<file path="src/rtl/noc_pkg.sv">
// rtl/noc_pkg.sv - shared widths, flit layout, pack/unpack helpers and err bit indices for the NoC NI.
package noc_pkg;

  localparam int NOC_ADDR_W    = 2;
  localparam int NOC_PAYLOAD_W = 16;
  localparam int NOC_FLIT_W    = 2 * NOC_ADDR_W + NOC_PAYLOAD_W;

  localparam int PAYLOAD_LSB = 0;
  localparam int LOCAL_LSB   = NOC_PAYLOAD_W;
  localparam int CLUSTER_LSB = NOC_PAYLOAD_W + NOC_ADDR_W;

  localparam int ERR_EJ_OVF     = 0;
  localparam int ERR_CREDIT_OVF = 1;

  typedef struct packed {
    logic [NOC_ADDR_W-1:0]    dest_cluster;
    logic [NOC_ADDR_W-1:0]    dest_local;
    logic [NOC_PAYLOAD_W-1:0] payload;
  } flit_t;

  function automatic flit_t flit_pack(input logic [NOC_ADDR_W-1:0]    dest_cluster,
                                      input logic [NOC_ADDR_W-1:0]    dest_local,
                                      input logic [NOC_PAYLOAD_W-1:0] payload);
    flit_t f;
    f.dest_cluster = dest_cluster;
    f.dest_local   = dest_local;
    f.payload      = payload;
    return f;
  endfunction

  function automatic logic [NOC_PAYLOAD_W-1:0] flit_payload(input flit_t f);
    return f.payload;
  endfunction

endpackage

</file>
<file path="src/rtl/noc_sync_fifo.sv">
// rtl/noc_sync_fifo.sv - show-ahead synchronous FIFO; a push while full is taken only alongside a pop.
module noc_sync_fifo #(
  parameter int WIDTH = 8,
  parameter int DEPTH = 4
) (
  input  logic             clk,
  input  logic             rst,
  input  logic             push,
  input  logic [WIDTH-1:0] push_data,
  input  logic             pop,
  output logic [WIDTH-1:0] head,
  output logic             full,
  output logic             empty
);

  localparam int AW = $clog2(DEPTH);

  logic [AW:0]      wr_ptr_q, wr_ptr_d, rd_ptr_q, rd_ptr_d;
  logic [WIDTH-1:0] mem_q [DEPTH];
  logic [WIDTH-1:0] mem_d [DEPTH];
  logic             do_push, do_pop;

  assign empty   = (wr_ptr_q == rd_ptr_q);
  assign full    = (wr_ptr_q[AW] != rd_ptr_q[AW]) && (wr_ptr_q[AW-1:0] == rd_ptr_q[AW-1:0]);
  assign do_pop  = pop && !empty;
  assign do_push = push && (!full || do_pop);
  // Head reads as zero when empty so the show-ahead output is clean out of reset.
  assign head    = empty ? '0 : mem_q[rd_ptr_q[AW-1:0]];

  always_comb begin
    mem_d    = mem_q;
    wr_ptr_d = wr_ptr_q;
    rd_ptr_d = rd_ptr_q;
    if (do_push) begin
      mem_d[wr_ptr_q[AW-1:0]] = push_data;
      wr_ptr_d = wr_ptr_q + {{AW{1'b0}}, 1'b1};
    end
    if (do_pop) begin
      rd_ptr_d = rd_ptr_q + {{AW{1'b0}}, 1'b1};
    end
  end

  always_ff @(posedge clk) begin
    if (rst) begin
      wr_ptr_q <= '0;
      rd_ptr_q <= '0;
      for (int i = 0; i < DEPTH; i++) mem_q[i] <= '0;
    end else begin
      wr_ptr_q <= wr_ptr_d;
      rd_ptr_q <= rd_ptr_d;
      mem_q    <= mem_d;
    end
  end

endmodule

</file>
<file path="src/rtl/noc_network_interface.sv">
// rtl/noc_network_interface.sv - PE-to-router NI: injection FIFO with credit flow control, ejection FIFO with credit return.
// Optional NOC_NI_STATS_EN adds saturating stat_inj/stat_ej/stat_stall counters.
module noc_network_interface
  import noc_pkg::*;
#(
  parameter int ADDR_W    = NOC_ADDR_W,
  parameter int PAYLOAD_W = NOC_PAYLOAD_W,
  parameter int INJ_DEPTH = 4,
  parameter int EJ_DEPTH  = 4,
  parameter int CREDITS   = 4,
  localparam int FLIT_W   = 2 * ADDR_W + PAYLOAD_W
) (
  input  logic                 clk,
  input  logic                 rst,
  input  logic                 pe_valid,
  output logic                 pe_ready,
  input  logic [ADDR_W-1:0]    pe_dest_cluster,
  input  logic [ADDR_W-1:0]    pe_dest_local,
  input  logic [PAYLOAD_W-1:0] pe_data,
  output logic [FLIT_W-1:0]    inject,
  output logic                 inject_valid,
  input  logic                 ci,
  input  logic [FLIT_W-1:0]    eject,
  input  logic                 eject_valid,
  output logic                 co,
  output logic                 rd_valid,
  input  logic                 rd_en,
  output logic [PAYLOAD_W-1:0] rd_data,
  output logic [PAYLOAD_W-1:0] read,
  output logic [1:0]           err
`ifdef NOC_NI_STATS_EN
  ,
  output logic [15:0]          stat_inj,
  output logic [15:0]          stat_ej,
  output logic [15:0]          stat_stall
`endif
);

  localparam int CW = $clog2(CREDITS + 1);

  logic [CW-1:0]        credit_cnt_q, credit_cnt_d;
  logic [FLIT_W-1:0]    inject_q, inject_d;
  logic                 inject_valid_q, inject_valid_d;
  logic                 co_q, co_d;
  logic [PAYLOAD_W-1:0] read_q, read_d;
  logic [1:0]           err_q, err_d;

  logic [FLIT_W-1:0] inj_head, ej_head;
  logic              inj_full, inj_empty, ej_full, ej_empty;
  logic              send, ej_pop, ej_drop;
  logic              unused_ej_hdr;

  assign pe_ready = !inj_full;
  assign send     = !inj_empty && (credit_cnt_q != '0);
  assign ej_pop   = rd_en && !ej_empty;
  assign ej_drop  = eject_valid && ej_full && !ej_pop;

  noc_sync_fifo #(.WIDTH(FLIT_W), .DEPTH(INJ_DEPTH)) u_inj_fifo (
    .clk       (clk),
    .rst       (rst),
    .push      (pe_valid && pe_ready),
    .push_data ({pe_dest_cluster, pe_dest_local, pe_data}),
    .pop       (send),
    .head      (inj_head),
    .full      (inj_full),
    .empty     (inj_empty)
  );

  noc_sync_fifo #(.WIDTH(FLIT_W), .DEPTH(EJ_DEPTH)) u_ej_fifo (
    .clk       (clk),
    .rst       (rst),
    .push      (eject_valid),
    .push_data (eject),
    .pop       (ej_pop),
    .head      (ej_head),
    .full      (ej_full),
    .empty     (ej_empty)
  );

  // The PE only sees payloads; routing fields of ejected flits are not forwarded.
  assign unused_ej_hdr = ^ej_head[FLIT_W-1:PAYLOAD_W];
  assign rd_valid      = !ej_empty;
  assign rd_data       = ej_head[PAYLOAD_W-1:0];

  always_comb begin
    credit_cnt_d   = credit_cnt_q;
    inject_d       = inject_q;
    inject_valid_d = send;
    co_d           = ej_pop;
    read_d         = read_q;
    err_d          = err_q;
    if (send) inject_d = inj_head;
    // A credit arriving alongside a send leaves the count unchanged.
    if (ci && !send) begin
      if (credit_cnt_q == CW'(CREDITS)) err_d[ERR_CREDIT_OVF] = 1'b1;
      else credit_cnt_d = credit_cnt_q + CW'(1);
    end else if (!ci && send) begin
      credit_cnt_d = credit_cnt_q - CW'(1);
    end
    if (ej_pop) read_d = ej_head[PAYLOAD_W-1:0];
    if (ej_drop) err_d[ERR_EJ_OVF] = 1'b1;
  end

  always_ff @(posedge clk) begin
    if (rst) begin
      credit_cnt_q   <= CW'(CREDITS);
      inject_q       <= '0;
      inject_valid_q <= 1'b0;
      co_q           <= 1'b0;
      read_q         <= '0;
      err_q          <= '0;
    end else begin
      credit_cnt_q   <= credit_cnt_d;
      inject_q       <= inject_d;
      inject_valid_q <= inject_valid_d;
      co_q           <= co_d;
      read_q         <= read_d;
      err_q          <= err_d;
    end
  end

  assign inject       = inject_q;
  assign inject_valid = inject_valid_q;
  assign co           = co_q;
  assign read         = read_q;
  assign err          = err_q;

`ifdef NOC_NI_STATS_EN
  logic [15:0] stat_inj_q, stat_inj_d, stat_ej_q, stat_ej_d, stat_stall_q, stat_stall_d;

  always_comb begin
    stat_inj_d   = stat_inj_q;
    stat_ej_d    = stat_ej_q;
    stat_stall_d = stat_stall_q;
    if (send && stat_inj_q != 16'hFFFF) stat_inj_d = stat_inj_q + 16'd1;
    if (eject_valid && !ej_drop && stat_ej_q != 16'hFFFF) stat_ej_d = stat_ej_q + 16'd1;
    if (!inj_empty && credit_cnt_q == '0 && stat_stall_q != 16'hFFFF) stat_stall_d = stat_stall_q + 16'd1;
  end

  always_ff @(posedge clk) begin
    if (rst) begin
      stat_inj_q   <= '0;
      stat_ej_q    <= '0;
      stat_stall_q <= '0;
    end else begin
      stat_inj_q   <= stat_inj_d;
      stat_ej_q    <= stat_ej_d;
      stat_stall_q <= stat_stall_d;
    end
  end

  assign stat_inj   = stat_inj_q;
  assign stat_ej    = stat_ej_q;
  assign stat_stall = stat_stall_q;
`endif

endmodule

</file>
<file path="config.mk">
export PLATFORM = asap7
export DESIGN_NAME = noc_network_interface
export DESIGN_NICKNAME = d
export VERILOG_FILES = /design/src/rtl/noc_pkg.sv /design/src/rtl/noc_sync_fifo.sv /design/src/rtl/noc_network_interface.sv
export SDC_FILE = /design/constraint.sdc
export NUM_CORES = 1
export LEC_CHECK = 0
export BUFFER_PORTS_ARGS = -buffer_cell BUFx2_ASAP7_75t_R
export CAP_MARGIN = 20
export CORE_MARGIN = 2.5
export CORE_UTILIZATION = 64
export CORNER = BC
export DETAILED_ROUTE_END_ITERATION = 12
export GPL_TIMING_DRIVEN = 0
export PLACE_DENSITY = 0.89
export SLEW_MARGIN = 20
export SYNTH_ARGS = -nofsm -noshare
export SYNTH_HDL_FRONTEND = slang
export SYNTH_SLANG_ARGS = --single-unit
export TNS_END_PERCENT = 1
</file>
<file path="constraint.sdc">
# times in ps, capacitances in fF
create_clock -name clk -period 659 [get_ports clk]
set_input_delay 131.8 -clock clk [delete_from_list [all_inputs] [get_ports clk]]
set_output_delay 131.8 -clock clk [all_outputs]
set_load 1 [all_outputs]
</file>
<file path="asap7_excerpts/config.mk">
# Some lines of asap7/config.mk
# A value set with ?= is a default, which the design's own settings replace.
export DONT_USE_CELLS          = *x1p*_ASAP7* *xp*_ASAP7*
export DONT_USE_CELLS          += SDF* ICG*
export MIN_ROUTING_LAYER       ?= M2
export MIN_CLK_ROUTING_LAYER   ?= M4
export MAX_ROUTING_LAYER       ?= M7
</file>
<file path="asap7_excerpts/tech.lef">
# Some lines of asap7/lef/asap7_tech_1x_201209.lef
LAYER M2
  TYPE ROUTING ;
  DIRECTION HORIZONTAL ;
  WIDTH 0.018 ;
  PITCH 0.045 0.036 ;
END M2
LAYER M3
  TYPE ROUTING ;
  DIRECTION VERTICAL ;
  PITCH 0.036 ;
  WIDTH 0.018 ;
END M3
LAYER M4
  TYPE ROUTING ;
  DIRECTION HORIZONTAL ;
  PITCH 0.048 ;
  WIDTH 0.024 ;
END M4
LAYER M5
  TYPE ROUTING ;
  DIRECTION VERTICAL ;
  PITCH 0.048 ;
  WIDTH 0.024 ;
END M5
LAYER M6
  TYPE ROUTING ;
  DIRECTION HORIZONTAL ;
  PITCH 0.064 ;
  WIDTH 0.032 ;
END M6
LAYER M7
  TYPE ROUTING ;
  DIRECTION VERTICAL ;
  PITCH 0.064 ;
  WIDTH 0.032 ;
  TYPE ROUTING ;
  DIRECTION VERTICAL ;
END M7
# Some lines of asap7/lef/asap7sc7p5t_28_R_1x_220121a.lef
SITE asap7sc7p5t
  CLASS CORE ;
  SIZE 0.054 BY 0.270 ;
END asap7sc7p5t
</file>
<file path="asap7_excerpts/setRC.tcl">
# Some lines of asap7/setRC.tcl
# kohm/um and fF/um, for estimates until the routed wires are extracted.
set_layer_rc -layer M2 -resistance 4.62311E-02 -capacitance 1.84542E-01
set_layer_rc -layer M3 -resistance 3.63251E-02 -capacitance 1.53955E-01
set_layer_rc -layer M4 -resistance 2.03083E-02 -capacitance 1.89434E-01
set_layer_rc -layer M5 -resistance 1.93005E-02 -capacitance 1.71593E-01
set_layer_rc -layer M6 -resistance 1.18619E-02 -capacitance 1.76146E-01
set_layer_rc -layer M7 -resistance 1.25311E-02 -capacitance 1.47030E-01
set_wire_rc -signal -resistance 3.23151E-02 -capacitance 1.73323E-01
set_wire_rc -clock -resistance 5.13971E-02 -capacitance 1.44549E-01
</file>
<file path="asap7_excerpts/cells.lib">
/* Excerpt of the cell library that the flow read, with its values unchanged. Cells: for some kinds
   of gate, the type with the most total area after synthesis. It also covers part of the worst
   setup path after synthesis. Some of that path's arcs have their delay table, with only the index
   points near the path's slews and loads. Where several tables fit an arc's edges, the slowest sets
   its delay; tables that set no delay on this path are left out. Units and nominal conditions, the
   same in each file, are given once. Everything else is left out. */
/* asap7/lib/NLDM/asap7sc7p5t_AO_RVT_FF_nldm_211120.lib.gz */
library (asap7sc7p5t_AO_RVT_FF_nldm_211120) {
  delay_model : table_lookup;
  capacitive_load_unit (1,ff);
  leakage_power_unit : "1pW";
  time_unit : "1ps";
  voltage_unit : "1V";
  nom_temperature : 0;
  nom_voltage : 0.77;
  operating_conditions (PVT_0P77V_0C) {
    process : 1;
    temperature : 0;
    voltage : 0.77;
  }
  lu_table_template (delay_template_7x7_x1) {
    variable_1 : input_net_transition;
    variable_2 : total_output_net_capacitance;
  }
  cell (AO21x1_ASAP7_75t_R) {
    area : 0.08748;
    leakage_power () {
      value : 82.0151;
    }
    pin (Y) {
      direction : output;
      function : "(A1 * A2) + (B)";
      max_capacitance : 46.08;
      timing () {
        related_pin : "B";
        timing_sense : positive_unate;
        timing_type : combinational;
        when : "(!A1 * A2)";
        cell_fall (delay_template_7x7_x1) {
          index_1 ("5, 10, 20");
          index_2 ("0.72, 1.44, 2.88");
          values ( \
            "14.9859, 17.1689, 20.9613", \
            "16.1007, 18.2854, 22.0666", \
            "18.1893, 20.3957, 24.1997" \
          );
        }
      }
    }
    pin (A1) {
      direction : input;
      capacitance : 0.620008;
    }
    pin (A2) {
      direction : input;
      capacitance : 0.634173;
    }
    pin (B) {
      direction : input;
      capacitance : 0.634463;
    }
  }
}
/* asap7/lib/NLDM/asap7sc7p5t_INVBUF_RVT_FF_nldm_220122.lib.gz */
library (asap7sc7p5t_INVBUF_RVT_FF_nldm_211120) {
  lu_table_template (delay_template_7x7_x1) {
    variable_1 : input_net_transition;
    variable_2 : total_output_net_capacitance;
  }
  cell (BUFx2_ASAP7_75t_R) {
    area : 0.0729;
    pin (Y) {
      direction : output;
      function : "A";
      max_capacitance : 92.16;
      timing () {
        related_pin : "A";
        timing_sense : positive_unate;
        timing_type : combinational;
        cell_rise (delay_template_7x7_x1) {
          index_1 ("20, 40");
          index_2 ("2.88, 5.76, 11.52, 23.04");
          values ( \
            "19.4002, 23.4934, 31.2509, 46.5124", \
            "23.184, 27.2907, 35.1222, 50.3904" \
          );
        }
        cell_fall (delay_template_7x7_x1) {
          index_1 ("20, 40");
          index_2 ("2.88, 5.76");
          values ( \
            "20.3794, 24.1683", \
            "25.2633, 29.1814" \
          );
        }
      }
    }
    pin (A) {
      direction : input;
      capacitance : 0.577042;
    }
  }
  cell (INVx1_ASAP7_75t_R) {
    area : 0.04374;
    leakage_power () {
      value : 32.6162;
    }
    pin (Y) {
      direction : output;
      function : "!A";
      max_capacitance : 46.08;
      timing () {
        related_pin : "A";
        timing_sense : negative_unate;
        timing_type : combinational;
        cell_fall (delay_template_7x7_x1) {
          index_1 ("10, 20, 40");
          index_2 ("2.88, 5.76");
          values ( \
            "11.3697, 17.9746", \
            "14.3589, 21.2492", \
            "18.6943, 27.2499" \
          );
        }
      }
    }
    pin (A) {
      direction : input;
      capacitance : 0.683716;
    }
  }
}
/* asap7/lib/NLDM/asap7sc7p5t_OA_RVT_FF_nldm_211120.lib.gz */
library (asap7sc7p5t_OA_RVT_FF_nldm_211120) {
  lu_table_template (delay_template_7x7_x1) {
    variable_1 : input_net_transition;
    variable_2 : total_output_net_capacitance;
  }
  cell (OA211x2_ASAP7_75t_R) {
    area : 0.11664;
    leakage_power () {
      value : 109.87;
    }
    pin (Y) {
      direction : output;
      function : "(A1 * B * C) + (A2 * B * C)";
      max_capacitance : 92.16;
      timing () {
        related_pin : "C";
        timing_sense : positive_unate;
        timing_type : combinational;
        when : "(A1 * A2 * B)";
        cell_fall (delay_template_7x7_x1) {
          index_1 ("10, 20");
          index_2 ("1.44, 2.88, 5.76");
          values ( \
            "28.6706, 31.5883, 36.2155", \
            "31.9513, 34.8739, 39.486" \
          );
        }
      }
    }
    pin (A1) {
      direction : input;
      capacitance : 0.541166;
    }
    pin (A2) {
      direction : input;
      capacitance : 0.570419;
    }
    pin (B) {
      direction : input;
      capacitance : 0.437017;
    }
    pin (C) {
      direction : input;
      capacitance : 0.447261;
    }
  }
}
/* asap7/lib/NLDM/asap7sc7p5t_SIMPLE_RVT_FF_nldm_211120.lib.gz */
library (asap7sc7p5t_SIMPLE_RVT_FF_nldm_250407) {
  lu_table_template (delay_template_7x7) {
    variable_1 : input_net_transition;
    variable_2 : total_output_net_capacitance;
  }
  cell (AND2x2_ASAP7_75t_R) {
    area : 0.08748;
    pin (Y) {
      direction : output;
      function : "(A * B)";
      max_capacitance : 92.16;
      timing () {
        related_pin : "B";
        timing_sense : positive_unate;
        timing_type : combinational;
        cell_fall (delay_template_7x7) {
          index_1 ("5, 10, 20");
          index_2 ("1.44, 2.88");
          values ( \
            "13.9294, 16.1726", \
            "15.5715, 17.8149", \
            "18.7696, 20.9977" \
          );
        }
      }
    }
    pin (A) {
      direction : input;
      capacitance : 0.565527;
    }
    pin (B) {
      direction : input;
      capacitance : 0.577011;
    }
  }
  cell (NAND2x1_ASAP7_75t_R) {
    area : 0.08748;
    cell_leakage_power : 73.0228;
    leakage_power () {
      value : 73.0228;
    }
    pin (Y) {
      direction : output;
      function : "(!A) + (!B)";
      max_capacitance : 46.08;
    }
    pin (A) {
      direction : input;
      capacitance : 1.07898;
    }
    pin (B) {
      direction : input;
      capacitance : 1.08055;
    }
  }
}
/* asap7/lib/NLDM/asap7sc7p5t_SEQ_RVT_FF_nldm_220123.lib */
library (asap7sc7p5t_SEQ_RVT_FF_nldm_220123) {
  lu_table_template (delay_template_7x7) {
    variable_1 : input_net_transition;
    variable_2 : total_output_net_capacitance;
  }
  cell (DFFHQNx1_ASAP7_75t_R) {
    area : 0.2916;
    leakage_power () {
      value : 150.698;
    }
    pin (QN) {
      direction : output;
      function : "IQN";
      max_capacitance : 46.08;
      timing () {
        related_pin : "CLK";
        timing_sense : non_unate;
        timing_type : rising_edge;
        cell_rise (delay_template_7x7) {
          index_1 ("5, 10");
          index_2 ("1.44, 2.88");
          values ( \
            "37.0862, 42.5329", \
            "38.6193, 44.0722" \
          );
        }
      }
    }
    pin (CLK) {
      direction : input;
      capacitance : 0.52201;
    }
    pin (D) {
      direction : input;
      capacitance : 0.62135;
    }
    ff (IQN,IQNN) {
      clocked_on : "CLK";
      next_state : "!D";
    }
  }
}
</file>
# After elaboration in Yosys (flattened, before gate mapping)
# Index checks and enable logic that the tools add are counted.
# totals
reg_bits,215
in_bits,46
out_inout_bits,58
wordCells,88
# classes
bitwise_logic,4
n_mux,17
add_sub_neg,6
reduce_logical,28
magnitude_cmp,6
n_eq_ne,8
# op_table
cell,n
$bwmux 80,2
$mux 20,5
$bmux 20 s2,2
$demux 20 s2,2
$mux 16,3
$add 3x1->3 const B,5
$logic_and 1x1->1,15
$ge 3x3->1 const B,4
$not 2->3,4
$mux 3,3
$logic_not 1->1,7
$eq 3x3->1,2
$lt 3x1->1 const B,2
$eq 2x2->1,2
$reduce_and 2->1,2
$eq 3x3->1 const B,1
$reduce_bool 3->1,1
$sub 3x1->3 const B,1
$logic_or 1x1->1,2
$ne 1x1->1,2
$ne 2x2->1 const B,1
$reduce_bool 2->1,1

# Depth between registers and ports, before layout
# depth
depth_word,7
ltp_mapped,11
mapped_depth_nobuf,8

# Modules after synthesis
# A second synthesis with hierarchy kept.
# hier_totals
hier_cells,1263
area_unflattened_um2,156.604
# by_module_without_submodules
mod,instances,area_each_um2,cells_each,seq_area_each_um2
noc_sync_fifo,2,64.896,526,25.078
noc_network_interface,1,26.813,211,12.539

# Worst setup path before layout
# OpenSTA, ideal clock, no wires.
# synth_path
kind,reg-to-output
startpoint,register u_ej_fifo.rd_ptr_q[0]
endpoint,output port rd_data[0]
t_required_ps,527.2
t_arrival_ps,166.3
path_slack_ps,360.9
stages_incl_launch_ff,7
n_path_buf,2
cell_sequence,DFFHQNx1 > BUFx2 > INVx1 > BUFx2 > OA211x2 > AO21x1 > AND2x2
# synth_via
elab_chain_len,5
elab_cells_between_ends,6
classes_between,eq/ne: 1; mux: 4; bitwise: 1
# synth_rtl
element,line,source
from (decl),noc_sync_fifo.sv:18,"logic [AW:0] wr_ptr_q, wr_ptr_d, rd_ptr_q, rd_ptr_d;"
from (signal assigned),noc_sync_fifo.sv:50,rd_ptr_q <= rd_ptr_d;
$not 2->3 (not written as such),noc_sync_fifo.sv:28,assign head = empty ? '0 : mem_q[rd_ptr_q[AW-1:0]];
$bmux 20 s2,noc_sync_fifo.sv:28,
$mux 16 (not written as such) (2 in series),noc_sync_fifo.sv:28,
$mux 16 *,noc_sync_fifo.sv:28,
to (decl),noc_network_interface.sv:28,"output logic [PAYLOAD_W-1:0] rd_data,"
# Every way passes the cells marked *; elsewhere a longest branch is shown, timed or not. The select of a mux whose other input is x is not followed.

# Worst setup path in the final report
# layout_path
startpoint,register u_ej_fifo.rd_ptr_q[0]
endpoint,output port rd_data[15]
# The elaborated chain is that of the path after synthesis.

# Cells and area after synthesis, for the excerpt's cell types
# synth_cell_usage
cell,n,total_area_um2
DFFHQNx1,199,58.028
OA211x2,217,25.311
NAND2x1,191,16.709
AO21x1,87,7.611
INVx1,127,5.555
BUFx2,72,5.249
AND2x2,27,2.362
types not in the excerpt (19),140,15.192
total,1060,136.017

# Cell delays on the worst setup path before layout
# OpenSTA, ideal clock, no wires.
# synth_launch
kind,reg-to-output
launch_clock_arrival_ps,0.0
# synth_path_arcs
cell,pins,edges,input_slew_ps,fanout,output_load_fF,cell_delay_ps
DFFHQNx1,CLK->QN,rise->rise,0.0,3,2.67,40.2
BUFx2,A->Y,rise->rise,24.7,10,6.25,25.0
INVx1,A->Y,rise->fall,21.7,8,3.65,16.6
BUFx2,A->Y,fall->fall,22.0,10,5.03,23.7
OA211x2,C->Y,fall->fall,15.8,1,0.63,28.9
AO21x1,B->Y,fall->fall,9.2,2,1.12,17.1
AND2x2,B->Y,fall->fall,9.3,1,1.00,14.7
# synth_capture
t_arrival_ps,166.3
t_required_ps,527.2
path_slack_ps,360.9

==> flow_summary_export.csv <==
group,metric,value,unit
run_status,outcome,"completed",
die,pin_count,104,
worst_setup_path,cp.arrival,273,ps
timing,setup_violations,0,
timing,finClkSkew,4.72,ps
layout,diodes,0,
grt,globalRoute.totalOverflow,0,
worst_setup_path,path_cells,"BUFx2 > INVx1 > BUFx2 > OA211x2 > AO21x1 > AND2x2 > BUFx2",
worst_setup_path,slowest_delay,45,ps
layout,nNetsFinal,1225,
detailed_routing,initialDrtViolationCount,298,
clock_tree,cts_resized,0,
min_path,hold_path_class,"flop to flop",
placement,gp_congestion,0.572,
timing,fin_tns_setup,0,ps
worst_setup_path,r2r_start,"u_inj_fifo.rd_ptr_q[0]$_SDFFE_PP0P_",
synth,synth-seq-cells,199,
layout,fin_util,0.736,
power_and_ir_drop,ir_worst_vdd,3.47,mV
synth,synth_top_flop_cell,"DFFHQNx1",
die,rows,53,
detailed_routing,routedWlPerCell,2.34,um
timing,finalHoldViolations,0,
synth,yosysUniqueCellTypes,26,
timing,fin_crit_sh,0.615,
worst_setup_path,path_max_fanout,10,
placement,dp.cells,1265,
worst_setup_path,crit_path_top_delay_cell,"DFFHQNx1",
worst_setup_path,cp-startpoint,"u_ej_fifo.rd_ptr_q[0]$_SDFFE_PP0P_",
placement,portBuffers,99,
synth,ys_warn_count,1,
die,die_w,19.6,um
worst_setup_path,crit_type,"flop to primary output",
die,die-area,383,um2
timing,max_freq,2470,MHz
clock_tree,h-tree-depth,4,
worst_setup_path,worstPathRequired,527,ps
power_and_ir_drop,p_per_area,10100,nW/um2
clock_tree,hold_buffers,0,
grt,grt_pass1_wl,4640,um
detailed_routing,vias_per_cell,7.69,
die,fp.dieH,19.6,um
clock_tree,cts_setup_buffers,0,
worst_setup_path,path_common_cell,"BUFx2",
timing,worst_pin_slew,57.8,ps
grt,grt_start_max_net_pins,20,
timing,finalCriticalPeriod,405,ps
timing,final_max_slew_viol_count,0,
die,coreArea,208,um2
layout,fin_cells,1296,
placement,dp_hpwl,2180,um
clock_tree,clkSinkCount,199,
timing,slew_headroom,0.819,
layout,drive_gt1_frac,0.414,
worst_setup_path,start_kind,"flop",
worst_setup_path,critPathCaptureType,"primary output",
synth,syn-cell-area,136,um2
detailed_routing,vias,9962,
synth,synthArstFlopShare,0,
grt,grt_pass1_vias,8847,
clock_tree,cts_tree,"done",
die,initial_core_util,0.654,
clock_tree,cts_made_buffers,17,
synth,syn-instance-count,1060,
synth,synth_nets,1107,
flow_run,timing.max_cap.violations,0,
layout,syn2layout_area_growth,12.5,%
detailed_routing,drc,0,
clock_tree,cts_root_buf,"BUFx4",
clock_tree,clk_pin_slew_worst_paths,14,ps
grt,gr-usage-all-layers,0.0931,
detailed_routing,dr.pass1.iters,6,
timing,rsz0062_at_grt,"no",
timing,whs,44.9,ps
clock_tree,clock_path_buffers,2,
synth,avgSynthCellArea,0.128,um2
power_and_ir_drop,p_leak,102,nW
clock_tree,clock_latency,65,ps
detailed_routing,routed_wl,3040,um
detailed_routing,ant_nets,0,
synth,ys_seq_area_frac,0.427,
min_path,hold_start,"inject[18]$_SDFFE_PP0P_",
## kinds of logic after synthesis
| group | count (synthesis) | synth area share |
|---|---|---|
| flip-flops | 199 | 0.427 |
| XOR/XNOR | 18 | 0.0212 |
| adder cells (fa/ha/maj) | 1 | 0.00150 |
| AO/OA/AOI/OAI | 318 | 0.255 |
| buffers and inverters | 217 | 0.0927 |
| AND/OR/NAND/NOR | 307 | 0.203 |
## flip-flops by register name, summed over array words and instances, names as in the netlist
register	cells
u_inj_fifo.wr_ptr_q	3
u_ej_fifo.mem_q	64
u_inj_fifo.rd_ptr_q	3
inject_valid	1
u_ej_fifo.wr_ptr_q	3
u_inj_fifo.mem_q	80
err	2
inject	20
credit_cnt_q	3
read	16
u_ej_fifo.rd_ptr_q	3
co	1
## power breakdown
part,internal (mW),switching [mW]
registers,0.553,0.0425
logic,0.276,0.279
clock network,0.202,0.195
total,1.03,0.517
## final timing paths
path                                  end  slack (ps)  cells after the start
max reg2reg  credit_cnt_q[1]$_SDFFE_PP0P_         362                      9
min               inject[18]$_SDFFE_PP0P_          45                      2
max                           rd_data[15]         254                      7
min reg2reg       inject[18]$_SDFFE_PP0P_          45                      2
## synth_stat cells, types with 2 or more instances
| library cell | count | area (um2) |
|---|---|---|
| AND2x2 | 27 | 2.36 |
| AO21x1 | 87 | 7.61 |
| BUFx4f | 2 | 0.233 |
| BUFx2 | 72 | 5.25 |
| NAND2x2 | 2 | 0.292 |
| OAI21x1 | 3 | 0.350 |
| BUFx3 | 13 | 1.14 |
| DFFHQNx1 | 199 | 58.0 |
| OA21x2 | 7 | 0.714 |
| NAND2x1 | 191 | 16.7 |
| INVx1 | 127 | 5.55 |
| NAND3x1 | 6 | 0.962 |
| OR4x1 | 2 | 0.204 |
| OR3x1 | 23 | 2.01 |
| AND4x1 | 2 | 0.204 |
| OA211x2 | 217 | 25.3 |
| XOR2x2 | 8 | 1.28 |
| XNOR2x2 | 10 | 1.60 |
| NOR2x1 | 20 | 1.75 |
| BUFx6f | 3 | 0.437 |
| NOR3x1 | 2 | 0.321 |
| AND3x1 | 32 | 2.80 |
| AO32x1 | 2 | 0.233 |
## placed cells by master, fill, tap and decap left out, types with 3 or more instances in the layout
cell and n:
NOR2x1 20, OA211x2 217, BUFx3 13, XOR2x2 8, BUFx2 171, AND3x1 32
AND2x2 27, NAND2x1 191, NAND3x1 6, OR3x1 23, INVx6 3, OA21x2 7
XNOR2x2 10, INVx5 3, BUFx6f 3, OAI21x1 3, BUFx10 16, AO21x1 87
INVx1 127, DFFHQNx1 199
## worst max-delay path: cells and delay by family (launching register included)
| family | cells | cell delay, ps |
|---|---|---|
| flip-flops | 1 | 45 |
| buffers and inverters | 4 | 92 |
| AND/OR/NAND/NOR | 1 | 16 |
| AO/OA/AOI/OAI | 2 | 53 |
## metal layers
metal,global-route usage,share of wire,wire (um),up-vias
M3,0.177,0.45,1380,813
M1,-,-,-,3819
M7,0,0,0,-
M4,0.0299,0.15,441,85
M2,0.221,0.36,1100,5243
M6,0,0,0,0
M5,0.0273,0.037,112,2
## through the flow
stage                     area, um2  total power [mW]  setup slack, ps
after floorplan                 136              1.06              361
after global placement          146              1.16              323
after detailed placement        146              1.16              323
after CTS                       153              1.55              255
after global routing            153              1.59              244
final                           153              1.55              254
## final cells by class
| class | instances | area (um2) |
|---|---|---|
| Multi-Input combinational cell | 644 | 65.4 |
| Sequential cell | 199 | 58.0 |
| Fill cell | 978 | 54.8 |
| Timing Repair Buffer | 99 | 7.22 |
| Buffer | 90 | 7.06 |
| Inverter | 127 | 5.55 |
| Clock buffer | 19 | 4.24 |
| Tap cell | 106 | 3.09 |
| Clock inverter | 12 | 2.49 |
Note: power is estimated with default switching activity, not from simulation.
